--- src/rtl/game_clock_n.sv ---
// N-player round-robin game clock with a shared 1 Hz prescaler.
// Define GAME_CLOCK_INCREMENT_EN to add a saturating per-move Fischer increment.
module game_clock_n #(
    parameter int p_players = 2,
    parameter int p_divider = 50_000_000,
    parameter int p_time_w  = 16,
    parameter int p_incr_w  = 8
) (
    input  logic                            i_clk_50m,
    input  logic                            i_rst,
    input  logic [p_players-1:0]            i_click,
    input  logic                            i_stop,
    input  logic                            i_restart,
    input  logic [p_time_w-1:0]             i_init_sec,
    input  logic [p_incr_w-1:0]             i_incr_sec,
    output logic [p_players*p_time_w-1:0]   o_time,
    output logic [p_players-1:0]            o_active,
    output logic [p_players-1:0]            o_loser,
    output logic [1:0]                      o_state,
    output logic                            o_tick
);

    typedef enum logic [1:0] {
        ST_IDLE  = 2'b00,
        ST_RUN   = 2'b01,
        ST_PAUSE = 2'b10,
        ST_OVER  = 2'b11
    } state_t;

    localparam int PW = (p_divider > 2) ? $clog2(p_divider) : 1;
    localparam logic [PW-1:0]       PRESC_LAST = PW'(p_divider - 1);
    localparam logic [p_time_w-1:0] LANE_ONE   = {{(p_time_w-1){1'b0}}, 1'b1};
    localparam logic [p_time_w-1:0] LANE_ZERO  = {p_time_w{1'b0}};
    localparam logic [p_players-1:0] FIRST_PLAYER = {{(p_players-1){1'b0}}, 1'b1};

    state_t                               state_q, state_d;
    logic [p_players-1:0][p_time_w-1:0]   time_q, time_d;
    logic [p_players-1:0]                 active_q, active_d;
    logic [p_players-1:0]                 loser_q, loser_d;
    logic [PW-1:0]                        presc_q, presc_d;
    logic                                 tick_q, tick_d;

    logic                                 click_ok_s;
    logic                                 term_s;
    logic [p_time_w-1:0]                  act_time_s;
    logic [p_players-1:0]                 next_active_s;

`ifdef GAME_CLOCK_INCREMENT_EN
    function automatic logic [p_time_w-1:0] sat_add(
        input logic [p_time_w-1:0] a,
        input logic [p_incr_w-1:0] b
    );
        logic [p_time_w:0] sum;
        sum = {1'b0, a} + (p_time_w+1)'(b);
        if (sum[p_time_w]) begin
            sat_add = {p_time_w{1'b1}};
        end else begin
            sat_add = sum[p_time_w-1:0];
        end
    endfunction
`else
    logic unused_incr_s;
    assign unused_incr_s = ^i_incr_sec;
`endif

    // Turn decode: accepted click, terminal count, running lane value, next player.
    always_comb begin
        click_ok_s    = |(i_click & active_q);
        term_s        = (presc_q == PRESC_LAST);
        next_active_s = {active_q[p_players-2:0], active_q[p_players-1]};
        act_time_s    = LANE_ZERO;
        for (int k = 0; k < p_players; k++) begin
            if (active_q[k]) begin
                act_time_s = act_time_s | time_q[k];
            end else begin
                act_time_s = act_time_s;
            end
        end
    end

    // Next-state logic; priority is restart, stop, click, tick.
    always_comb begin
        state_d  = state_q;
        time_d   = time_q;
        active_d = active_q;
        loser_d  = loser_q;
        presc_d  = presc_q;
        tick_d   = 1'b0;
        if (i_restart) begin
            state_d  = ST_IDLE;
            time_d   = {p_players{i_init_sec}};
            active_d = FIRST_PLAYER;
            loser_d  = {p_players{1'b0}};
            presc_d  = {PW{1'b0}};
        end else begin
            case (state_q)
                ST_IDLE: begin
                    if (click_ok_s) begin
                        state_d  = ST_RUN;
                        active_d = next_active_s;
                        presc_d  = {PW{1'b0}};
                    end else begin
                        state_d  = ST_IDLE;
                    end
                end
                ST_RUN: begin
                    if (i_stop) begin
                        state_d = ST_PAUSE;
                    end else if (click_ok_s) begin
                        active_d = next_active_s;
                        presc_d  = {PW{1'b0}};
`ifdef GAME_CLOCK_INCREMENT_EN
                        for (int k = 0; k < p_players; k++) begin
                            if (active_q[k]) begin
                                time_d[k] = sat_add(time_q[k], i_incr_sec);
                            end else begin
                                time_d[k] = time_q[k];
                            end
                        end
`endif
                    end else if (term_s) begin
                        presc_d = {PW{1'b0}};
                        // A lane already at zero ends the game without wrapping.
                        if (act_time_s == LANE_ZERO) begin
                            state_d = ST_OVER;
                            loser_d = active_q;
                        end else begin
                            tick_d = 1'b1;
                            for (int k = 0; k < p_players; k++) begin
                                if (active_q[k]) begin
                                    time_d[k] = time_q[k] - LANE_ONE;
                                end else begin
                                    time_d[k] = time_q[k];
                                end
                            end
                            if (act_time_s == LANE_ONE) begin
                                state_d = ST_OVER;
                                loser_d = active_q;
                            end else begin
                                state_d = ST_RUN;
                            end
                        end
                    end else begin
                        presc_d = presc_q + {{(PW-1){1'b0}}, 1'b1};
                    end
                end
                ST_PAUSE: begin
                    if (i_stop) begin
                        state_d = ST_RUN;
                    end else begin
                        state_d = ST_PAUSE;
                    end
                end
                ST_OVER: begin
                    state_d = ST_OVER;
                end
                default: begin
                    state_d = ST_IDLE;
                end
            endcase
        end
    end

    // State and output registers with synchronous active-low reset.
    always_ff @(posedge i_clk_50m) begin
        if (!i_rst) begin
            state_q  <= ST_IDLE;
            time_q   <= {p_players{i_init_sec}};
            active_q <= FIRST_PLAYER;
            loser_q  <= {p_players{1'b0}};
            presc_q  <= {PW{1'b0}};
            tick_q   <= 1'b0;
        end else begin
            state_q  <= state_d;
            time_q   <= time_d;
            active_q <= active_d;
            loser_q  <= loser_d;
            presc_q  <= presc_d;
            tick_q   <= tick_d;
        end
    end

    assign o_time   = time_q;
    assign o_active = active_q;
    assign o_loser  = loser_q;
    assign o_state  = state_q;
    assign o_tick   = tick_q;

endmodule
--- config.mk ---
export PLATFORM = ihp-sg13g2
export DESIGN_NAME = game_clock_n
export DESIGN_NICKNAME = d
export VERILOG_FILES = /design/src/rtl/game_clock_n.sv
export SDC_FILE = /design/constraint.sdc
export NUM_CORES = 1
export LEC_CHECK = 0
export BUFFER_PORTS_ARGS = -buffer_cell sg13g2_buf_2
export CAP_MARGIN = 0
export CORE_ASPECT_RATIO = 0.6
export CORE_UTILIZATION = 35
export DETAILED_ROUTE_END_ITERATION = 6
export PLACE_DENSITY = 0.51
export REMOVE_ABC_BUFFERS = 1
export SETUP_SLACK_MARGIN = 0.15
export SYNTH_ARGS = -nofsm -noshare
export SYNTH_HDL_FRONTEND = slang
export SYNTH_SLANG_ARGS = --single-unit
export TNS_END_PERCENT = 10
--- constraint.sdc ---
create_clock -name i_clk_50m -period 2.6 [get_ports i_clk_50m]
set_input_delay 0.52 -clock i_clk_50m [delete_from_list [all_inputs] [get_ports i_clk_50m]]
set_output_delay 0.52 -clock i_clk_50m [all_outputs]
set_load 0.05 [all_outputs]
==> results of run 1 <==
[area by class of cell]
| type | count | area share, % |
|---|---|---|
| Clock buffer | 17 | 8.300 |
| Inverter | 15 | 0.9043 |
| Multi-Input combinational cell | 362 | 40.90 |
| Timing Repair Buffer | 90 | 8.501 |
| Tie cell | 65 | 5.225 |
| Clock inverter | 15 | 0.9043 |
| Sequential cell | 65 | 35.27 |
[logic make-up (layout without fill, tap and decap cells)]
group,Yosys count,in the layout
AO/OA/AOI/OAI,74,74
multiplexers,2,2
buffers and inverters,52,137
XOR/XNOR,18,18
flip-flops,65,65
other,1,65
AND/OR/NAND/NOR,268,268
[worst max-delay path by stage]
stage                                     endpoint  cells past startpoint  slack, ns            startpoint
final                         o_time[17]$_DFFE_PP_                      7       0.46  o_time[17]$_DFFE_PP_
after global routing          o_time[17]$_DFFE_PP_                      7       0.26  o_time[17]$_DFFE_PP_
after CTS                     o_time[17]$_DFFE_PP_                      7       0.49  o_time[17]$_DFFE_PP_
after detailed placement      o_time[21]$_DFFE_PP_                      8       0.48            i_click[0]
after global placement        o_time[21]$_DFFE_PP_                      8       0.51            i_click[0]
after floorplan           presc_q[23]$_SDFFE_PP0P_                      3       0.07                 i_rst
[routing by layer]
metal / global-route usage (%) / vias up / wire length (um)
Metal5: 0 / - / 0
Metal4: 0 / 0 / 136
Metal3: 13.90 / 41 / 8945
Metal2: 13.74 / 1669 / 7411
Metal1: - / 1967 / -
[placed cells by master (no fill, tap or decap), types with 11 or more instances in the layout]
master     n
nand2b_1  31
buf_16    16
nand4_1   12
buf_1     27
o21ai_1   19
nor4_1    18
xor2_1    11
dfrbpq_1  65
nand2_1   24
buf_2     63
inv_1     30
tiehi     65
and4_1    14
nor2_1    59
a21oi_1   42
nor3_1    28
nand3_1   24
[state kept, by name, indices dropped and copies added (netlist names)]
| signal | count |
|---|---|
| o_loser | 2 |
| presc_q | 26 |
| o_tick | 1 |
| o_state | 2 |
| o_active | 2 |
| o_time | 32 |
[critical path, cell delays in order (launching register included)]
cell	delay, ns
dfrbpq_1	0.24
nor4_2	0.30
nand3_1	0.24
o21ai_1	0.39
nand3_1	0.39
buf_1	0.23
and4_1	0.13
a221oi_1	0.08
[synthesized netlist by cell type (5+ instances only)]
| master | n | area share (%) |
|---|---|---|
| buf_8 | 6 | 1.9 |
| nand2_1 | 24 | 2.4 |
| buf_1 | 21 | 2.1 |
| a221oi_1 | 5 | 0.98 |
| nor3_2 | 6 | 1.3 |
| a21oi_1 | 42 | 5.2 |
| buf_2 | 5 | 0.61 |
| nand4_1 | 12 | 1.8 |
| buf_4 | 5 | 0.98 |
| nand2b_1 | 31 | 3.8 |
| nor2_1 | 59 | 5.8 |
| nor3_1 | 28 | 3.4 |
| nor4_1 | 18 | 2.7 |
| and3_1 | 5 | 0.86 |
| or4_1 | 5 | 0.98 |
| dfrbpq_1 | 65 | 43 |
| nor4_2 | 10 | 3.0 |
| a22oi_1 | 5 | 0.74 |
| nand3b_1 | 5 | 0.86 |
| inv_1 | 15 | 1.1 |
| xor2_1 | 11 | 2.2 |
| and4_1 | 14 | 2.8 |
| xnor2_1 | 7 | 1.4 |
| nor2b_1 | 7 | 0.86 |
| or3_1 | 6 | 1.0 |
| nand3_1 | 24 | 3.0 |
| and2_1 | 9 | 1.1 |
| o21ai_1 | 19 | 2.3 |
[power by group through the flow]
stage                     logic, mW  clock network (mW)  registers (mW)
after CTS                     0.270                1.35            1.43
final                         0.270                1.33            1.43
after global routing          0.294                1.40            1.44
after floorplan               0.102                   0            1.50
after global placement        0.269                   0            1.44
after detailed placement      0.270                   0            1.44
[metrics by stage]
| stage | utilization, % | setup slack, ns | hold slack [ns] | instances |
|---|---|---|---|---|
| after floorplan | - | 0.07332 | 0.2919 | 507 |
| after global routing | 44.11 | 0.2558 | 0.3487 | 629 |
| final | 44.11 | 0.4575 | 0.3259 | 629 |
| after CTS | 44.11 | 0.4894 | 0.3307 | 629 |
| after global placement | 40.05 | 0.5114 | 0.3094 | 597 |
| after detailed placement | 40.05 | 0.4807 | 0.3205 | 597 |
==> flow_metrics.tcl, run 1 <==
set metrics [dict create \
    power.share.combinational_pct 8.9 \
    hold_start "presc_q[15]$_SDFFE_PP0P_" \
    total_switching_power_mw 0.6207 \
    drtIter0Drc 205 \
    post-route-min-period_ns 2.142 \
    start_util_pct 36.04 \
    grt_remaining_overflow 0 \
    r2r_end "o_time[17]$_DFFE_PP_" \
    worstSetupEndpointType "flip-flop" \
    post_dp_cell_area_um2 8197 \
    taps 0 \
    wl_per_cell_um 26.22 \
    synth_seq_area_share_pct 43.16 \
    globalplace.congestion 0.4963 \
    die_area_um2 32800 \
    crit_arrival_ns 2.29 \
    hp-class "flip-flop to flip-flop" \
    ios 69 \
    clk_pin_slew_ns 0.03 \
    ff_latch_area_um2 3184 \
    required_ns 2.75 \
    fanout_violations 1 \
    dpl.hpwl_um 13200 \
    ctsHtreeMaxLevel 4 \
    total_power_mw 3.032 \
    min_path_cells 2 \
    drc 0 \
    drive_gt1_share_pct 15.90 \
    slew_headroom_pct 83.74 \
    nFillCells 1274 \
    root_buffer "buf_8" \
    fin_nets 646 \
    slew_violations 0 \
    synth.mux.area_fraction_pct 0.4919 \
    p_per_area_nw_per_um2 335.9 \
    cts-buffers-inserted 17 \
    synth_comb_area_leader "simple AND/OR/NAND/NOR gates" \
    rrSetupSlack_ns 0.46 \
    ys_types 35 \
    grt_usage_pct 6.945 \
    cts_resized 0 \
    insertion_delay_ns 0.29 \
    rsz0062_at_grt "false" \
    synthXorXnorAreaFrac_pct 3.542 \
    finalWirelength_um 16490 \
    fin_worst_skew_ns 0.004934 \
    syn_avg_cell_area_um2 15.37 \
    grt_pass1_vias 3844 \
    violations "fanout limit" \
    routed_via_density 5.846 \
    fp.dieH_um 147.5 \
    fin_area_um2 9028 \
    finalCritPeriodShare_pct 82.40 \
    vias 3677 \
    postRouteAntennaNets 0 \
    rr_startpoint "o_time[17]$_DFFE_PP_" \
    worstMarginPinSlew_ns 0.4078 \
    row_count 29 \
    status "finished with violations" \
    hold_end "presc_q[15]$_SDFFE_PP0P_" \
    grt_pass1_wl_um 25610 \
    grt_max_degree 17 \
    syn_area_um2 7377 \
    reg2reg_depth 7 \
    synth_warnings 1 \
    p_leak_nw 753.7 \
    core-area_um2 20470 \
    post-cts-setup-buffer-count 0 \
    cts_sinks 65 \
    synth_compound_area_share_pct 9.762 \
    cts_tree "done" \
    p_int_mw 2.411 \
    diodes 0 \
    max_cap_violations 0 \
    multi_input_area_um2 3692 \
    port-buffer-count 60 \
    cts_buffer_depth 2 \
    fin_tns_setup_ns 0 \
    antenna_found_initial 0 \
    clockPowerShare_pct 44.0 \
    ys.flop_type "dfrbpq_1" \
    synthCells 480 \
    ys_seq_elements 65 \
    ir_worst_vdd_mv 11.75 \
    finalSetupViolCount 0 \
    die_w_um 222.4 \
    start_kind "flip-flop" \
    worstSetupPathType "flip-flop to flip-flop" \
    holdBufCountCts 0 \
    synthSimpleGateAreaFrac_pct 36.25 \
    switching_share_pct 20.47 \
    dr.pass1.iters 4 \
    power.share.sequential_pct 47.1 \
    hold_viol 0 \
    max_freq_mhz 466.8 \
    syn_to_final_growth_pct 22.38 \
    cp_max_fo 7 \
]
Note: power is estimated with default switching activity, not from simulation.
==> inputs of run 2 (changes only) <==
ABC_AREA = 1   (was not set)
PLACE_DENSITY = 0.53   (was 0.51)
clock period = 1.8 ns   (was 2.6 ns; I/O delays follow)
==> run 2 against run 1 <==
Non-clock buffer count increased by 20. Highest routed layer unchanged. Sequential power increased by 48%. Synthesized cell count up 12%. Clock skew hardly changed. The run still ends with fanout limit unresolved. Fmax increased by 43%.
==> flow_metrics.tcl, run 2 <==
set metrics [dict create \
    status "finished with violations" \
    violations "fanout limit" \
    routed_via_density 5.240 \
    cts_tree "done" \
    ctsHtreeMaxLevel 4 \
    syn_to_final_growth_pct 27.58 \
    syn_avg_cell_area_um2 13.52 \
    dr.pass1.iters 4 \
    largest_reg_flops 32 \
    fp.dieH_um 146.8 \
    grtUsagemetal3_pct 12.45 \
    ys_top_cells_by_area "dfrbpq_1 44%, nand2_1 12%, nand3_1 6.3%, o21ai_1 5.7%, inv_1 4.8%" \
    worstSetupEndpointType "flip-flop" \
    max_freq_mhz 667.3 \
    synthCells 539 \
    drtIter0Drc 191 \
    postRouteAntennaNets 0 \
    dpl.hpwl_um 12210 \
    fin_tns_setup_ns 0 \
    slew_headroom_pct 89.94 \
    synth_top_cell_area_share_pct 43.69 \
    finalWirelength_um 15510 \
    finalCritPeriodShare_pct 83.26 \
    required_ns 1.97 \
    ys.flop_type "dfrbpq_1" \
    globalplace.congestion 0.4809 \
    antenna_found_initial 0 \
    layout.cells.non_filler 725 \
    insertion_delay_ns 0.29 \
    ios 69 \
    fin_nets 742 \
    synth_common_cells "123 x nand2_1, 65 x dfrbpq_1, 64 x inv_1, 51 x nand3_1, 46 x o21ai_1" \
    grt_usage_pct 6.646 \
    ir_worst_vdd_mv 20.95 \
    layout_commonest_cell "nand2_1" \
    clk_pin_slew_ns 0.03 \
    crit_arrival_ns 1.67 \
    row_count 29 \
    nFillCells 1285 \
    cp_max_fo 5 \
    slew_violations 0 \
    drive_gt1_share_pct 17.24 \
    post-route-min-period_ns 1.499 \
    hold_viol 0 \
    use_metal4_pct 0 \
    synth_warnings 1 \
    port-buffer-count 60 \
    layout_common_cells "122 x nand2_1, 79 x inv_1, 66 x buf_2" \
    ys_types 34 \
    root_buffer "buf_8" \
    diodes 0 \
    p_leak_nw 728.8 \
    start_util_pct 35.79 \
    grt_pass1_wl_um 24790 \
    hp-class "flip-flop to flip-flop" \
    fin_worst_skew_ns 0.004594 \
    synth_top_area_cell "dfrbpq_1" \
    grt_max_degree 17 \
    core-area_um2 20360 \
    yosysMostFrequentCell "nand2_1" \
    die_area_um2 32480 \
    holdBufCountCts 0 \
    die_w_um 221.3 \
    vias 3799 \
    rsz0062_at_grt "true" \
    fanout_violations 1 \
    cts_buffer_depth 2 \
    ys_seq_elements 65 \
    finalSetupViolCount 0 \
    grt_pass1_vias 4033 \
    syn_area_um2 7288 \
    taps 0 \
    worstSetupPathType "flip-flop to flip-flop" \
    synth_seq_area_share_pct 43.69 \
    max_cap_violations 0 \
    grt.busiest_layer "Metal2" \
    drc 0 \
    p_per_area_nw_per_um2 489.5 \
    cts-buffers-inserted 17 \
    worstMarginPinSlew_ns 0.2522 \
    start_kind "flip-flop" \
    dpl.cell_count 677 \
    cts_sinks 65 \
    wl_per_cell_um 21.39 \
    use_metal2_pct 14.23 \
    grt_remaining_overflow 0 \
]
## run 2: metal layers
metal | part of all wire (%) | wire length [um]
Metal2 | 48 | 7462
Metal3 | 51 | 7909
Metal4 | 0.89 | 138
Metal5 | 0 | 0
## run 2: critical path, stage by stage, from the launching register on
cell and delay [ns]:
dfrbpq_1 0.21, inv_1 0.04, nand2_1 0.08, nor4_2 0.20, nand3_1 0.14, nand2_1 0.07
nand3_1 0.13, nand3_1 0.08, buf_4 0.10, buf_1 0.09, buf_1 0.11, nand3_1 0.08
nand2_1 0.05
## run 2: kinds of logic after synthesis
family | synth area share [%]
AO/OA/AOI/OAI | 9.858
XOR/XNOR | 2.788
buffers and inverters | 8.564
flip-flops | 43.69
other | 0.09958
AND/OR/NAND/NOR | 35.00
## run 2: report_power, final
part / switching (mW) / total (mW) / internal [mW]
Sequential: 0.0659 / 2.11 / 2.05
Clock: 0.567 / 1.92 / 1.35
Combinational: 0.358 / 0.519 / 0.161
## run 2: layout make-up
class	instances	area [um2]	area share, %
inverters	69	395.5	4.254
tie cells	65	471.7	5.073
clock buffers	17	749.3	8.059
clock inverters	15	81.65	0.8780
flip-flops and latches	65	3184	34.24
multi-input cells	384	3484	37.46
repair buffers	110	932.6	10.03
## run 2: repair_timing
action | in CTS | in global routing
endpoints found under the hold margin | 0 | 0
pin swaps | 2 | 6
setup endpoints to repair | 20 | 48
gates resized for setup | 0 | 8
setup buffers | 4 | 12
## run 2: through the flow
| step | power (mW) | cell area, um2 | hold slack, ns | util [%] | setup slack (ns) |
|---|---|---|---|---|---|
| after detailed placement | 2.643 | 8319 | 0.2960 | 40.85 | 0.1286 |
| after global routing | 4.725 | 9299 | 0.3194 | 45.67 | 0.1086 |
| after CTS | 4.586 | 9188 | 0.3048 | 45.12 | 0.1996 |
| after floorplan | 2.469 | 7524 | 0.2745 | - | -0.3828 |
| after global placement | 2.636 | 8319 | 0.2942 | 40.85 | 0.1632 |
| final | 4.552 | 9299 | 0.3027 | 45.67 | 0.3013 |
## run 2: worst paths after layout
| path | cells after the start | slack [ns] | startpoint | endpoint |
|---|---|---|---|---|
| max reg2reg | 12 | 0.30 | o_time[26]$_DFFE_PP_ | o_time[23]$_DFFE_PP_ |
| min reg2reg | 2 | 0.30 | presc_q[14]$_SDFFE_PP0P_ | presc_q[14]$_SDFFE_PP0P_ |
| min | 2 | 0.30 | presc_q[14]$_SDFFE_PP0P_ | presc_q[14]$_SDFFE_PP0P_ |
| max | 12 | 0.30 | o_time[26]$_DFFE_PP_ | o_time[23]$_DFFE_PP_ |
==> inputs of run 3 (changes only) <==
PLACE_DENSITY = 0.51   (was 0.53)
clock period = 1.5 ns   (was 1.8 ns; I/O delays follow)
==> run 3 against run 2 <==
The run still ends with fanout limit unresolved. Fmax up 5.9%. Sequential power up 20%. Final area up 5.7%. First-iteration DRC count down 13%. Combinational power up 36%. Power up 22%. Wire length up 4.9%. Global-route usage up 0.20 points. Sequential share of layout area down 1.6 points. Highest routed layer unchanged. Non-clock buffer count up 30. Cell count up 4.1%.
==> flow_metrics.tcl, run 3 (synthesis results as in run 2) <==
set metrics [dict create \
    status "finished with violations" \
    violations "fanout limit" \
    vias 3953 \
    die_w_um 221.3 \
    rrSetupSlack_ns 0.09 \
    wl_per_cell_um 21.55 \
    largest_reg_flops 32 \
    dpl.hpwl_um 12750 \
    taps 0 \
    cp_max_fo 7 \
    fanout_violations 1 \
    post-route-min-period_ns 1.415 \
    grt_pass1_wl_um 25600 \
    insertion_delay_ns 0.29 \
    cts_tree "done" \
    syn_to_final_growth_pct 34.83 \
    ios 69 \
    finalSetupViolCount 0 \
    routed_via_density 5.236 \
    start_util_pct 35.79 \
    row_count 29 \
    hold_viol 0 \
    nFillCells 1296 \
    drc 0 \
    core-area_um2 20360 \
    clk_pin_slew_ns 0.03 \
    metal3_length_um 8262 \
    drive_gt1_share_pct 26.09 \
    ir_worst_vdd_mv 21.35 \
    dr.pass1.iters 4 \
    globalplace.congestion 0.4843 \
    postRouteAntennaNets 0 \
    holdBufCountCts 0 \
    grt_remaining_overflow 0 \
    crit_start "o_time[28]$_DFFE_PP_" \
    diodes 0 \
    cts-buffers-inserted 17 \
    grt_pass1_vias 4159 \
    required_ns 1.68 \
    rsz0062_at_grt "true" \
    antenna_found_initial 0 \
    finalWirelength_um 16270 \
    r2r_end "o_time[11]$_DFFE_PP_" \
    drtIter0Drc 166 \
    metal4_length_um 342 \
    worstSetupEndpointType "flip-flop" \
    fp.dieH_um 146.8 \
    slew_headroom_pct 92.28 \
    crit_arrival_ns 1.59 \
    p_per_area_nw_per_um2 564.1 \
    slew_violations 0 \
    place_ws_ns 0.04265 \
    drt-metal2-wl_um 7664 \
    root_buffer "buf_8" \
    rr_startpoint "o_time[28]$_DFFE_PP_" \
    die_area_um2 32480 \
    ctsHtreeMaxLevel 4 \
    fin_worst_skew_ns 0.006731 \
    cts_buffer_depth 2 \
    finalCritPeriodShare_pct 94.30 \
    fin_ws_ns 0.08546 \
    layout_commonest_cell "nand2_1" \
    cts_sinks 65 \
    fin_nets 772 \
    worstMarginPinSlew_ns 0.1936 \
    post_dp_cell_area_um2 8588 \
    fin_area_um2 9827 \
    layout_common_cells "97 x nand2_1, 73 x buf_2, 69 x inv_1" \
    p_leak_nw 697.0 \
    max_cap_violations 0 \
    start_kind "flip-flop" \
    grt_usage_pct 6.847 \
    worstSetupPathType "flip-flop to flip-flop" \
    max_freq_mhz 706.9 \
    hp-class "input pin to flip-flop" \
    endpoint "o_time[11]$_DFFE_PP_" \
    reg2reg_depth 12 \
    port-buffer-count 60 \
    grt_max_degree 17 \
]
==> run 3: cell count changes in the layout (fill, tap and decap cells not counted), moves of 9 or more <==
| cell | delta |
|---|---|
| nand2_1 | -25 |
| inv_2 | +9 |
| inv_1 | -10 |
| dfrbpq_2 | +14 |
| buf_1 | +16 |
| nand2_2 | +25 |
| dfrbpq_1 | -14 |
==> run 3: worst max-delay path: stages, from the launching register on <==
cell and delay, ns:
dfrbpq_2 0.19, inv_1 0.05, nand2b_1 0.09, nor4_2 0.18, nand3_1 0.14, nand2_2 0.05, nand3_1 0.11, nand3_1 0.08
buf_2 0.09, nand2_2 0.11, buf_8 0.13, nand2_1 0.04, nand2_1 0.04
==> run 3: worst min-delay path by stage <==
stage,end,depth (start not counted),from,slack (ns)
final,o_state[0]$_SDFFE_PP0P_,3,i_stop,0.28
after global routing,o_time[27]$_DFFE_PP_,5,i_init_sec[11],0.28
after CTS,o_state[0]$_SDFFE_PP0P_,3,i_stop,0.25
after detailed placement,presc_q[7]$_SDFFE_PP0P_,2,presc_q[7]$_SDFFE_PP0P_,0.29
after floorplan,presc_q[7]$_SDFFE_PP0P_,2,presc_q[7]$_SDFFE_PP0P_,0.27
after global placement,presc_q[23]$_SDFFE_PP0P_,2,presc_q[23]$_SDFFE_PP0P_,0.29
==> run 3: where the power goes <==
part / total (mW) / internal, mW / switching (mW)
registers: 2.53 / 2.46 / 0.0642
logic: 0.706 / 0.233 / 0.472
clock network: 2.31 / 1.62 / 0.688
==> run 3: layer usage <==
layer | up-vias | share of wire, % | global-route usage (%)
Metal1 | 2156 | - | -
Metal2 | 1729 | 47 | 14.48
Metal3 | 68 | 51 | 12.97
Metal4 | 0 | 2.1 | 0
Metal5 | - | 0 | 0
==> run 3: final cells by class <==
type | count | area (um2) | share of cell area (%)
timing repair buffer | 140 | 1277 | 13.00
sequential | 65 | 3210 | 32.66
multi-input combinational | 384 | 3620 | 36.84
clock buffer | 17 | 749.3 | 7.626
clock inverter | 15 | 81.65 | 0.8309
tie | 65 | 471.7 | 4.801
inverter | 69 | 417.3 | 4.247
==> run 3: timing repair <==
action	in CTS	in global routing
pin swaps	13	44
gates resized for setup	13	69
hold endpoints to repair	0	0
endpoints found under the setup margin	42	51
setup buffers	8	6
==> run 3: per-stage QoR <==
step	util (%)	cells	TNS (ns)	power, mW	hold WS [ns]
6_report	48.26	755	0	5.543	0.2816
2_1_floorplan	-	583	-23.38	2.963	0.2745
3_3_place_gp	42.17	709	0	3.194	0.2907
5_1_grt	48.26	755	-0.6142	5.750	0.2756
3_5_place_dp	42.17	709	0	3.203	0.2948
4_1_cts	46.80	749	0	5.552	0.2464
